File: src/rtl/fifo_arb_pkg.sv
// Shared types and constants for the FIFO write arbiter.
package fifo_arb_pkg;

    typedef enum logic {
        IDLE  = 1'b0,
        BURST = 1'b1
    } state_t;

    localparam int unsigned STALL_CNT_W = 16;

endpackage

File: src/rtl/fifo_wr_arbiter_if.sv
// Producer/FIFO-side bundle of the write arbiter; master is the arbiter side.
interface fifo_wr_arbiter_if #(
    parameter int unsigned N_REQ      = 4,
    parameter int unsigned DATA_WIDTH = 8
);
    import fifo_arb_pkg::*;

    localparam int unsigned OWNER_W = $clog2(N_REQ);

    logic [N_REQ-1:0]            req;
    logic [N_REQ*DATA_WIDTH-1:0] req_data;
    logic [N_REQ-1:0]            gnt;
    logic                        fifo_wr_en;
    logic [DATA_WIDTH-1:0]       fifo_din;
    logic                        fifo_full;
    logic                        fifo_almost_full;
    logic [OWNER_W-1:0]          owner;
    logic                        busy;
    logic [STALL_CNT_W-1:0]      stall_cnt;

    modport master (
        input  req, req_data, fifo_full, fifo_almost_full,
        output gnt, fifo_wr_en, fifo_din, owner, busy, stall_cnt
    );

    modport slave (
        output req, req_data, fifo_full, fifo_almost_full,
        input  gnt, fifo_wr_en, fifo_din, owner, busy, stall_cnt
    );

endinterface

File: src/rtl/rr_pick.sv
// Cyclic first-one search: lowest set bit of req at or after ptr, wrapping.
module rr_pick #(
    parameter int unsigned N = 4,
    localparam int unsigned W = $clog2(N)
) (
    input  logic [N-1:0] req,
    input  logic [W-1:0] ptr,
    output logic [W-1:0] idx,
    output logic         found
);

    logic [W-1:0] cand;

    // N is a power of two, so the W-bit add wraps exactly at N.
    always_comb begin
        idx   = ptr;
        found = 1'b0;
        cand  = '0;
        for (int unsigned i = 0; i < N; i++) begin
            cand = ptr + W'(i);
            if (!found && req[cand]) begin
                idx   = cand;
                found = 1'b1;
            end
        end
    end

endmodule

File: src/rtl/fifo_wr_arbiter.sv
// Round-robin burst arbiter feeding one FIFO write port from N_REQ producers.
// FIFO_ARB_AF_THROTTLE_EN: also hold off writes while fifo_almost_full is high.
module fifo_wr_arbiter
    import fifo_arb_pkg::*;
#(
    parameter int unsigned N_REQ      = 4,
    parameter int unsigned DATA_WIDTH = 8,
    parameter int unsigned MAX_BURST  = 4
) (
    input logic              clk,
    input logic              rst,
    fifo_wr_arbiter_if.master bus
);

    localparam int unsigned OWNER_W = $clog2(N_REQ);
    localparam int unsigned BEAT_W  = $clog2(MAX_BURST) + 1;

    state_t                 state_q, state_d;
    logic [OWNER_W-1:0]     owner_q, owner_d;
    logic [OWNER_W-1:0]     rr_ptr_q, rr_ptr_d;
    logic [BEAT_W-1:0]      beat_cnt_q, beat_cnt_d;
    logic [STALL_CNT_W-1:0] stall_cnt_q, stall_cnt_d;
    logic [OWNER_W-1:0]     pick_idx;
    logic                   pick_found;
    logic                   write_ok;
    logic                   owner_req;
    logic                   beat_go;
    logic                   last_beat;

`ifdef FIFO_ARB_AF_THROTTLE_EN
    assign write_ok = !bus.fifo_full && !bus.fifo_almost_full;
`else
    assign write_ok = !bus.fifo_full;
`endif

    assign owner_req = bus.req[owner_q];
    assign beat_go   = (state_q == BURST) && owner_req && write_ok;
    assign last_beat = (beat_cnt_q == BEAT_W'(MAX_BURST - 1));

    rr_pick #(
        .N (N_REQ)
    ) u_rr_pick (
        .req   (bus.req),
        .ptr   (rr_ptr_q),
        .idx   (pick_idx),
        .found (pick_found)
    );

    always_ff @(posedge clk or negedge rst) begin
        if (!rst) begin
            state_q     <= IDLE;
            owner_q     <= '0;
            rr_ptr_q    <= '0;
            beat_cnt_q  <= '0;
            stall_cnt_q <= '0;
        end else begin
            state_q     <= state_d;
            owner_q     <= owner_d;
            rr_ptr_q    <= rr_ptr_d;
            beat_cnt_q  <= beat_cnt_d;
            stall_cnt_q <= stall_cnt_d;
        end
    end

    always_comb begin
        state_d     = state_q;
        owner_d     = owner_q;
        rr_ptr_d    = rr_ptr_q;
        beat_cnt_d  = beat_cnt_q;
        stall_cnt_d = stall_cnt_q;
        unique case (state_q)
            IDLE: begin
                if (pick_found) begin
                    state_d    = BURST;
                    owner_d    = pick_idx;
                    beat_cnt_d = '0;
                end
            end
            BURST: begin
                // A dropped request or a full burst both hand the pointer on.
                if (!owner_req) begin
                    state_d  = IDLE;
                    rr_ptr_d = owner_q + OWNER_W'(1);
                end else if (write_ok) begin
                    beat_cnt_d = beat_cnt_q + BEAT_W'(1);
                    if (last_beat) begin
                        state_d  = IDLE;
                        rr_ptr_d = owner_q + OWNER_W'(1);
                    end
                end else if (stall_cnt_q != '1) begin
                    stall_cnt_d = stall_cnt_q + STALL_CNT_W'(1);
                end
            end
            default: state_d = IDLE;
        endcase
    end

    always_comb begin
        bus.gnt = '0;
        if (beat_go) begin
            bus.gnt[owner_q] = 1'b1;
        end
        bus.fifo_wr_en = beat_go;
        bus.fifo_din   = bus.req_data[owner_q*DATA_WIDTH +: DATA_WIDTH];
        bus.owner      = owner_q;
        bus.busy       = (state_q == BURST);
        bus.stall_cnt  = stall_cnt_q;
    end

endmodule
File: src/flat_wrapper.sv
// flat-port wrapper written by rule: the top's interface ports become plain ports
module fifo_wr_arbiter_flat import fifo_arb_pkg::*;
#(
    parameter int unsigned N_REQ      = 4,
    parameter int unsigned DATA_WIDTH = 8,
    parameter int unsigned MAX_BURST  = 4
)
  (clk, rst, bus_req, bus_req_data, bus_fifo_full, bus_fifo_almost_full, bus_gnt, bus_fifo_wr_en, bus_fifo_din, bus_owner, bus_busy, bus_stall_cnt);
  fifo_wr_arbiter_if #(.N_REQ(N_REQ), .DATA_WIDTH(DATA_WIDTH)) bus_i ();
  input logic clk;
  input logic rst;
  input wire logic [$bits(bus_i.req)-1:0] bus_req;
  input wire logic [$bits(bus_i.req_data)-1:0] bus_req_data;
  input wire logic [$bits(bus_i.fifo_full)-1:0] bus_fifo_full;
  input wire logic [$bits(bus_i.fifo_almost_full)-1:0] bus_fifo_almost_full;
  output wire logic [$bits(bus_i.gnt)-1:0] bus_gnt;
  output wire logic [$bits(bus_i.fifo_wr_en)-1:0] bus_fifo_wr_en;
  output wire logic [$bits(bus_i.fifo_din)-1:0] bus_fifo_din;
  output wire logic [$bits(bus_i.owner)-1:0] bus_owner;
  output wire logic [$bits(bus_i.busy)-1:0] bus_busy;
  output wire logic [$bits(bus_i.stall_cnt)-1:0] bus_stall_cnt;
  assign bus_i.req = bus_req;
  assign bus_i.req_data = bus_req_data;
  assign bus_i.fifo_full = bus_fifo_full;
  assign bus_i.fifo_almost_full = bus_fifo_almost_full;
  assign bus_gnt = bus_i.gnt;
  assign bus_fifo_wr_en = bus_i.fifo_wr_en;
  assign bus_fifo_din = bus_i.fifo_din;
  assign bus_owner = bus_i.owner;
  assign bus_busy = bus_i.busy;
  assign bus_stall_cnt = bus_i.stall_cnt;
  fifo_wr_arbiter #(.N_REQ(N_REQ), .DATA_WIDTH(DATA_WIDTH), .MAX_BURST(MAX_BURST)) u_core (.clk(clk), .rst(rst), .bus(bus_i));
endmodule
File: config.mk
export PLATFORM = asap7
export DESIGN_NAME = fifo_wr_arbiter_flat
export DESIGN_NICKNAME = d
export VERILOG_FILES = /design/src/rtl/fifo_arb_pkg.sv /design/src/rtl/fifo_wr_arbiter_if.sv /design/src/rtl/rr_pick.sv /design/src/rtl/fifo_wr_arbiter.sv /design/src/flat_wrapper.sv
export SDC_FILE = /design/constraint.sdc
export NUM_CORES = 1
export LEC_CHECK = 0
export BUFFER_PORTS_ARGS = -buffer_cell BUFx2_ASAP7_75t_R
export CORE_ASPECT_RATIO = 0.7
export CORE_UTILIZATION = 38
export CORNER = TC
export DETAILED_ROUTE_END_ITERATION = 6
export GPL_ROUTABILITY_DRIVEN = 0
export PLACE_DENSITY = 0.76
export SLEW_MARGIN = 20
export SYNTH_ARGS = -nofsm -noshare
export SYNTH_HDL_FRONTEND = slang
export SYNTH_SLANG_ARGS = --single-unit
export TNS_END_PERCENT = 10
File: constraint.sdc
# times in ps, capacitances in fF
create_clock -name clk -period 270 [get_ports clk]
set_input_delay 13.5 -clock clk [delete_from_list [all_inputs] [get_ports clk]]
set_output_delay 13.5 -clock clk [all_outputs]
set_load 3 [all_outputs]
After elaboration in Yosys (flattened, before gate mapping)
Cells that the tools add are included.

word-level totals
  flip-flop bits (word level) = 24
  bits in latches = 0
  RAM bits = 0
  ROM bits = 0
  input port bits = 40
  output and inout bits = 32
  word-level logic and storage cells = 72
  memories kept = 0

cells by class
  add/subtract/negate cells = 6
  multipliers = 0
  div/mod/pow operators = 0
  $lt $le $gt $ge = 6
  eq/ne operators = 7
  shifts and indexed selects = 1
  mux-type cells = 32
  bitwise gates (word level) = 1
  reductions and logical operators = 14

operator list
  kind                                                  count
  variable part select 32 x 6 -> 8 bit                  1
  adder 16 x 1 -> 16 bit (second input constant)        1
  != test 16 bit (second input constant)                1
  < comparator 2 x 3 -> 1 bit (second input constant)   5
  2-to-1 mux 1 bit                                      14
  2-to-1 mux 2 bit                                      6
  binary-select mux 1 bit (select 2 bit)                5
  2-to-1 mux 3 bit                                      3
  != test 2 bit (second input constant)                 4
  logical AND 1 bit                                     6
  case mux 3 bit (2 select lines)                       1
  AND reduction 3 bit                                   2
  adder 2 x 1 -> 2 bit (second input constant)          2
  adder 2 bit (second input constant)                   2
  logical NOT 1 bit                                     4
  2-to-1 mux 4 bit                                      1
  AND reduction 4 bit                                   1
  adder 3 x 1 -> 3 bit (second input constant)          1
  == test 3 x 2 -> 1 bit (second input constant)        1
  demux 1 bit (select 2 bit)                            1
  >= comparator 2 x 1 -> 1 bit (second input constant)  1
  != test 2 x 1 -> 1 bit (second input constant)        1
  case mux 1 bit (2 select lines)                       1
  AND reduction 2 bit                                   1
  inverter 1 bit                                        1

Depth between registers and ports, before layout
  word-level depth = 14
  mapped depth = 7
  depth with buffers taken out = 6

Cells and area by module
From an unflattened synthesis, not the netlist that was laid out.

unflattened totals
  cell total of the unflattened synthesis = 205
  area, all modules = 26.157 um2

by module, submodules not included
  module           instances  cells an instance  area each (um2)  sequential area each (um2)
  fifo_wr_arbiter  1          190                24.611           9.098
  rr_pick          1          15                 1.545            0.000

Least setup slack after synthesis
OpenSTA, ideal clock, no wires.

  path type = reg-to-reg
  start point = register u_core.owner_q[0], in the netlist u_core.bus.owner[0]
  end point = register u_core.stall_cnt_q[12], in the netlist u_core.bus.stall_cnt[12]
  library setup time = 25.7 ps
  data arrival time = 267.8 ps
  required time = 244.3 ps
  path slack = -23.5 ps
  cell stages (with the launch flop) = 7
  path buffers = 1
  clock period less this slack = 293.5 ps
  path through = DFFASRHQNx1 NAND2x1 OA211x2 OR4x2 BUFx6f OR5x1 AOI21x1

between the ends
  longest elaborated chain between the ends = 3

RTL lines
  item                                    RTL line               source
  start: declaration                      fifo_wr_arbiter.sv:19  logic [OWNER_W-1:0] owner_q, owner_d;
  start signal: assignment                fifo_wr_arbiter.sv:58  owner_q <= owner_d;
  binary-select mux 1 bit (select 2 bit)  fifo_wr_arbiter.sv:36  assign owner_req = bus.req[owner_q];
  2-to-1 mux 1 bit (implied by the code)  fifo_wr_arbiter.sv:36
  AND reduction 4 bit (no source line)    --
  end signal: assignment                  fifo_wr_arbiter.sv:61  stall_cnt_q <= stall_cnt_d;
  end: declaration                        fifo_wr_arbiter.sv:22  logic [STALL_CNT_W-1:0] stall_cnt_q, stall_cnt_d;

Every way passes these cells. The select of a mux whose other input is x is not followed.
A chain may end at the register's enable or synchronous reset.

Final worst setup path
  start point = register u_core.owner_q[0], in the netlist u_core.bus.owner[0]
  end point = output port bus_gnt[2]

between the ends
  longest elaborated chain between the ends = 5
  elaborated cells between the ends (all ways) = 10
  classes of those cells = order compare (2); mux (5); reduce/logical (3)

RTL lines
  item                                                                                RTL line                                       source
  < comparator 2 x 3 -> 1 bit (implied by the code), or another cell as far along     fifo_wr_arbiter.sv:101                         bus.gnt[owner_q] = 1'b1;
  logical AND 1 bit (implied by the code) / 2-to-1 mux 1 bit (equally long branches)  fifo_wr_arbiter.sv:101, fifo_wr_arbiter.sv:36
  2-to-1 mux 1 bit (implied by the code) / logical AND 1 bit (equally long branches)  fifo_wr_arbiter.sv:101, fifo_wr_arbiter.sv:37
  demux 1 bit (select 2 bit) / logical AND 1 bit (equally long branches)              fifo_wr_arbiter.sv:101, fifo_wr_arbiter.sv:37
  2-to-1 mux 4 bit *                                                                  fifo_wr_arbiter.sv:100                         if (beat_go) begin
  end: declaration                                                                    flat_wrapper.sv:16                             output wire logic [$bits(bus_i.gnt)-1:0] bus_gnt;

Every way passes the cells marked *; elsewhere a longest branch is shown, timed or not. The select of a mux whose other input is x is not followed.

==> reports/results.tsv <==
stage	metric	value	unit
run_status	status	complete, but fails checks	
run_status	violations	setup timing	
sta	rsz0062_at_grt	yes	
worst_setup_path	rrSetupSlack	-33	ps
worst_setup_path	worst_r2r_path_depth	5	
worst_setup_path	rr_startpoint	u_core.bus.owner[0]	
die	core-area	66.0	um^2
power	power_density	21600	nW/um^2
layout	instances_no_fill	374	
die	io_pins	72	
sta	maxSlewHeadroom	67.0	%
placement	dp.cells	364	
layout	n_antenna_cell	0	
yosys	synth_area_leaders	DFFASRHQNx1 36%, AO21x1 7.5%, XNOR2x2 6.9%	
worst_setup_path	reg2reg_to	u_core.bus.stall_cnt[14]	
die	start_util	38.8	%
worst_setup_path	crit_required	257	ps
global_routing	grt_overflow	0	
routing	vias_per_cell	6.19	
sta	layout_min_cycle_time	319	ps
die	core.rowCount	25	
power	combPwrFrac	70.9	%
yosys	synth-seq-area-share	35.5	%
job	maxCapViolCount	0	
sta	max_freq	3140	MHz
sta	final-hold-violation-count	0	
die	chipWidth	11.8	um
power	internal-power	472	uW
global_routing	grt_pass1_vias	2169	
power	worst_ir_drop_vdd	0.00667	V
global_routing	grt_max_degree	25	
clocking	clockBufferDepth	2	
layout	nets	366	
power	pwr-share-seq	23.8	%
global_routing	grt_usage	6.82	%
worst_setup_path	cp_max_fo	6	
worst_setup_path	crit_path_end_kind	output pin	
placement	dpl-instance-area	35.0	um^2
yosys	yosys_warnings	1	
sta	drv_slew	0	
routing	routed-via-count	2315	
die	die_area	105	um^2
power	p_leak	28.2	nW
global_routing	grt_pass1_wl	944	um
yosys	synthCells	203	
layout	final_layout_size_suffix_gt1_share	52.2	%
yosys	synth_common_cells	27 x INVx1, 24 x DFFASRHQNx1, 22 x AO21x1, 18 x AND2x2, 16 x OR3x1	
layout	filler_cell_count	351	
power	p_sw_share	40.3	%
sta	worst_slack	-48.8	ps
routing	drc	0	
die	die_h	8.87	um
layout	final_core_util	55.5	%
yosys	synth_flop_cell	DFFASRHQNx1	
clocking	clock_latency	48	ps
sta	clock_skew	5.06	ps
clocking	cts.sinks	24	
placement	io_buffers	70	
routing	dr.first_iter.drc_count	39	
yosys	synth-async-reset-ratio	100	%
yosys	synth_top_area_share	35.5	%
yosys	syn_area	25.6	um^2
placement	place_ws	-19.3	ps
yosys	synth.distinct_cells	29	
yosys	yosysTopAreaCell	DFFASRHQNx1	
clocking	cts-root-buf	BUFx2	
power	p_sw	319	uW
clocking	htree_levels	1	
worst_setup_path	worst-setup-path-type	flop to output pin	
routing	wire_per_inst	1.56	um
yosys	synth.most_common_cell	INVx1	
worst_setup_path	arrival	305	ps
layout	final_area	36.6	um^2
worst_setup_path	slowest_delay	86	ps
yosys	avgSynthCellArea	0.126	um^2
routing	wirelength	582	um
clocking	cts_made_buffers	3	
clocking	clk_pin_slew	39	ps
yosys	ys_seq_elements	24	
sta	fin_crit_sh	118	%
hold_path	hp-class	primary input to async pin	
worst_setup_path	crit_path_top_delay_cell	DFFASRHQNx1	
placement	hpwl	467	um
sta	worstMarginPinSlew	106	ps
clocking	cts_tree	built	
sta	hold_ws	3.64	ps
power	pwr-share-clk	5.2	%
worst_setup_path	worstPathCellList	NAND2x1 > OA211x2 > BUFx6f > OR3x1 > INVx2 > AND3x1 > BUFx3	
routing	drtAntennaViolNets	0	
routing	firstDrtPassIters	3	
sta	finalSetupViolations	32	
layout	area_growth_syn_to_layout	43.1	%
worst_setup_path	cp-start-kind	flop	
[kinds of logic (layout without fill, tap and decap cells)]
family,count (synthesis),in the layout,share of synthesized area [%]
other,1,24,0.171
XOR/XNOR,13,13,8.26
AND/OR/NAND/NOR,79,79,28.3
AO/OA/AOI/OAI,48,48,19.8
flip-flops,24,24,35.5
buffers and inverters,38,136,7.92
[layout by cell type, fill, tap and decap left out, types with 2 or more instances in the layout]
master,synthesis,final
AND2x2,18,18
AND3x1,6,6
AO21x1,22,22
AO22x1,3,3
AOI21x1,3,3
BUFx2,8,64
BUFx3,0,31
BUFx6f,1,12
DFFASRHQNx1,24,24
INVx1,27,26
INVx2,2,2
NAND2x1,6,6
NOR2x1,6,6
OA211x2,5,5
OA21x2,10,10
OR2x2,11,11
OR3x1,16,16
OR4x1,11,11
OR5x1,2,2
TIEHIx1,1,24
XNOR2x1,2,2
XNOR2x2,11,11
[worst max-delay path, delay by kind of cell (launching register included)]
kind | cells | cell delay [ps]
flip-flops | 1 | 86
AO/OA/AOI/OAI | 1 | 39
buffers and inverters | 3 | 57
AND/OR/NAND/NOR | 3 | 73
[what timing repair did]
item                                    in CTS  in global routing
hold endpoints to repair                    25                  0
setup buffers                                4                  0
resized for setup                           23                  2
endpoints found under the setup margin      33                 32
pin swaps                                   16                  9
hold buffers                                 3                  0
[power by group through the flow]
stage | logic, mW | registers [mW] | clock network [mW]
2_1_floorplan | 0.359 | 0.193 | 0
3_3_place_gp | 0.506 | 0.191 | 0
3_5_place_dp | 0.509 | 0.192 | 0
4_1_cts | 0.558 | 0.189 | 0.0419
5_1_grt | 0.584 | 0.192 | 0.0446
6_report | 0.561 | 0.188 | 0.0413
[sequential cells by signal, summed over array words and instances, names as in the netlist]
register,cells
u_core.bus.stall_cnt,16
u_core.bus.owner,2
u_core.rr_ptr_q,2
u_core.beat_cnt_q,3
u_core.bus.busy,1
[metrics by stage]
stage / setup TNS, ps / power (mW)
floorplan: -134 / 0.552
global placement: -116 / 0.697
detailed placement: -167 / 0.700
CTS: -854 / 0.789
global route: -1096 / 0.821
finish: -881 / 0.791
[per-layer routing]
| layer | track usage, % | part of all wire, % | wire [um] |
|---|---|---|---|
| M7 | 0 | 0 | 0 |
| M6 | 0 | 0 | 0 |
| M2 | 14.9 | 36 | 208 |
| M3 | 13.3 | 46 | 265 |
| M4 | 1.70 | 8.9 | 52 |
| M5 | 3.43 | 9.8 | 57 |
[how the worst max path moves through the flow]
stage	from	endpoint	slack, ps	cells after the start
2_1_floorplan	u_core.bus.owner[0]	u_core.bus.stall_cnt[12]	-23	6
3_3_place_gp	u_core.bus.owner[0]	u_core.bus.stall_cnt[14]	-16	5
3_5_place_dp	u_core.bus.owner[0]	u_core.bus.stall_cnt[14]	-19	5
4_1_cts	u_core.bus.owner[0]	bus_gnt[2]	-49	7
5_1_grt	u_core.bus.owner[0]	bus_gnt[2]	-59	7
6_report	u_core.bus.owner[0]	bus_gnt[2]	-49	7
[area by class of cell]
cell class	count	area (um^2)	area share (%)
multi-input combinational	140	14.6	39.8
sequential	24	9.10	24.8
timing repair buffer	104	8.91	24.3
tap	50	1.46	3.98
inverter	29	1.33	3.62
tie	24	1.05	2.87
clock buffer	3	0.219	0.597
Power figures use the tool's default switching activity.
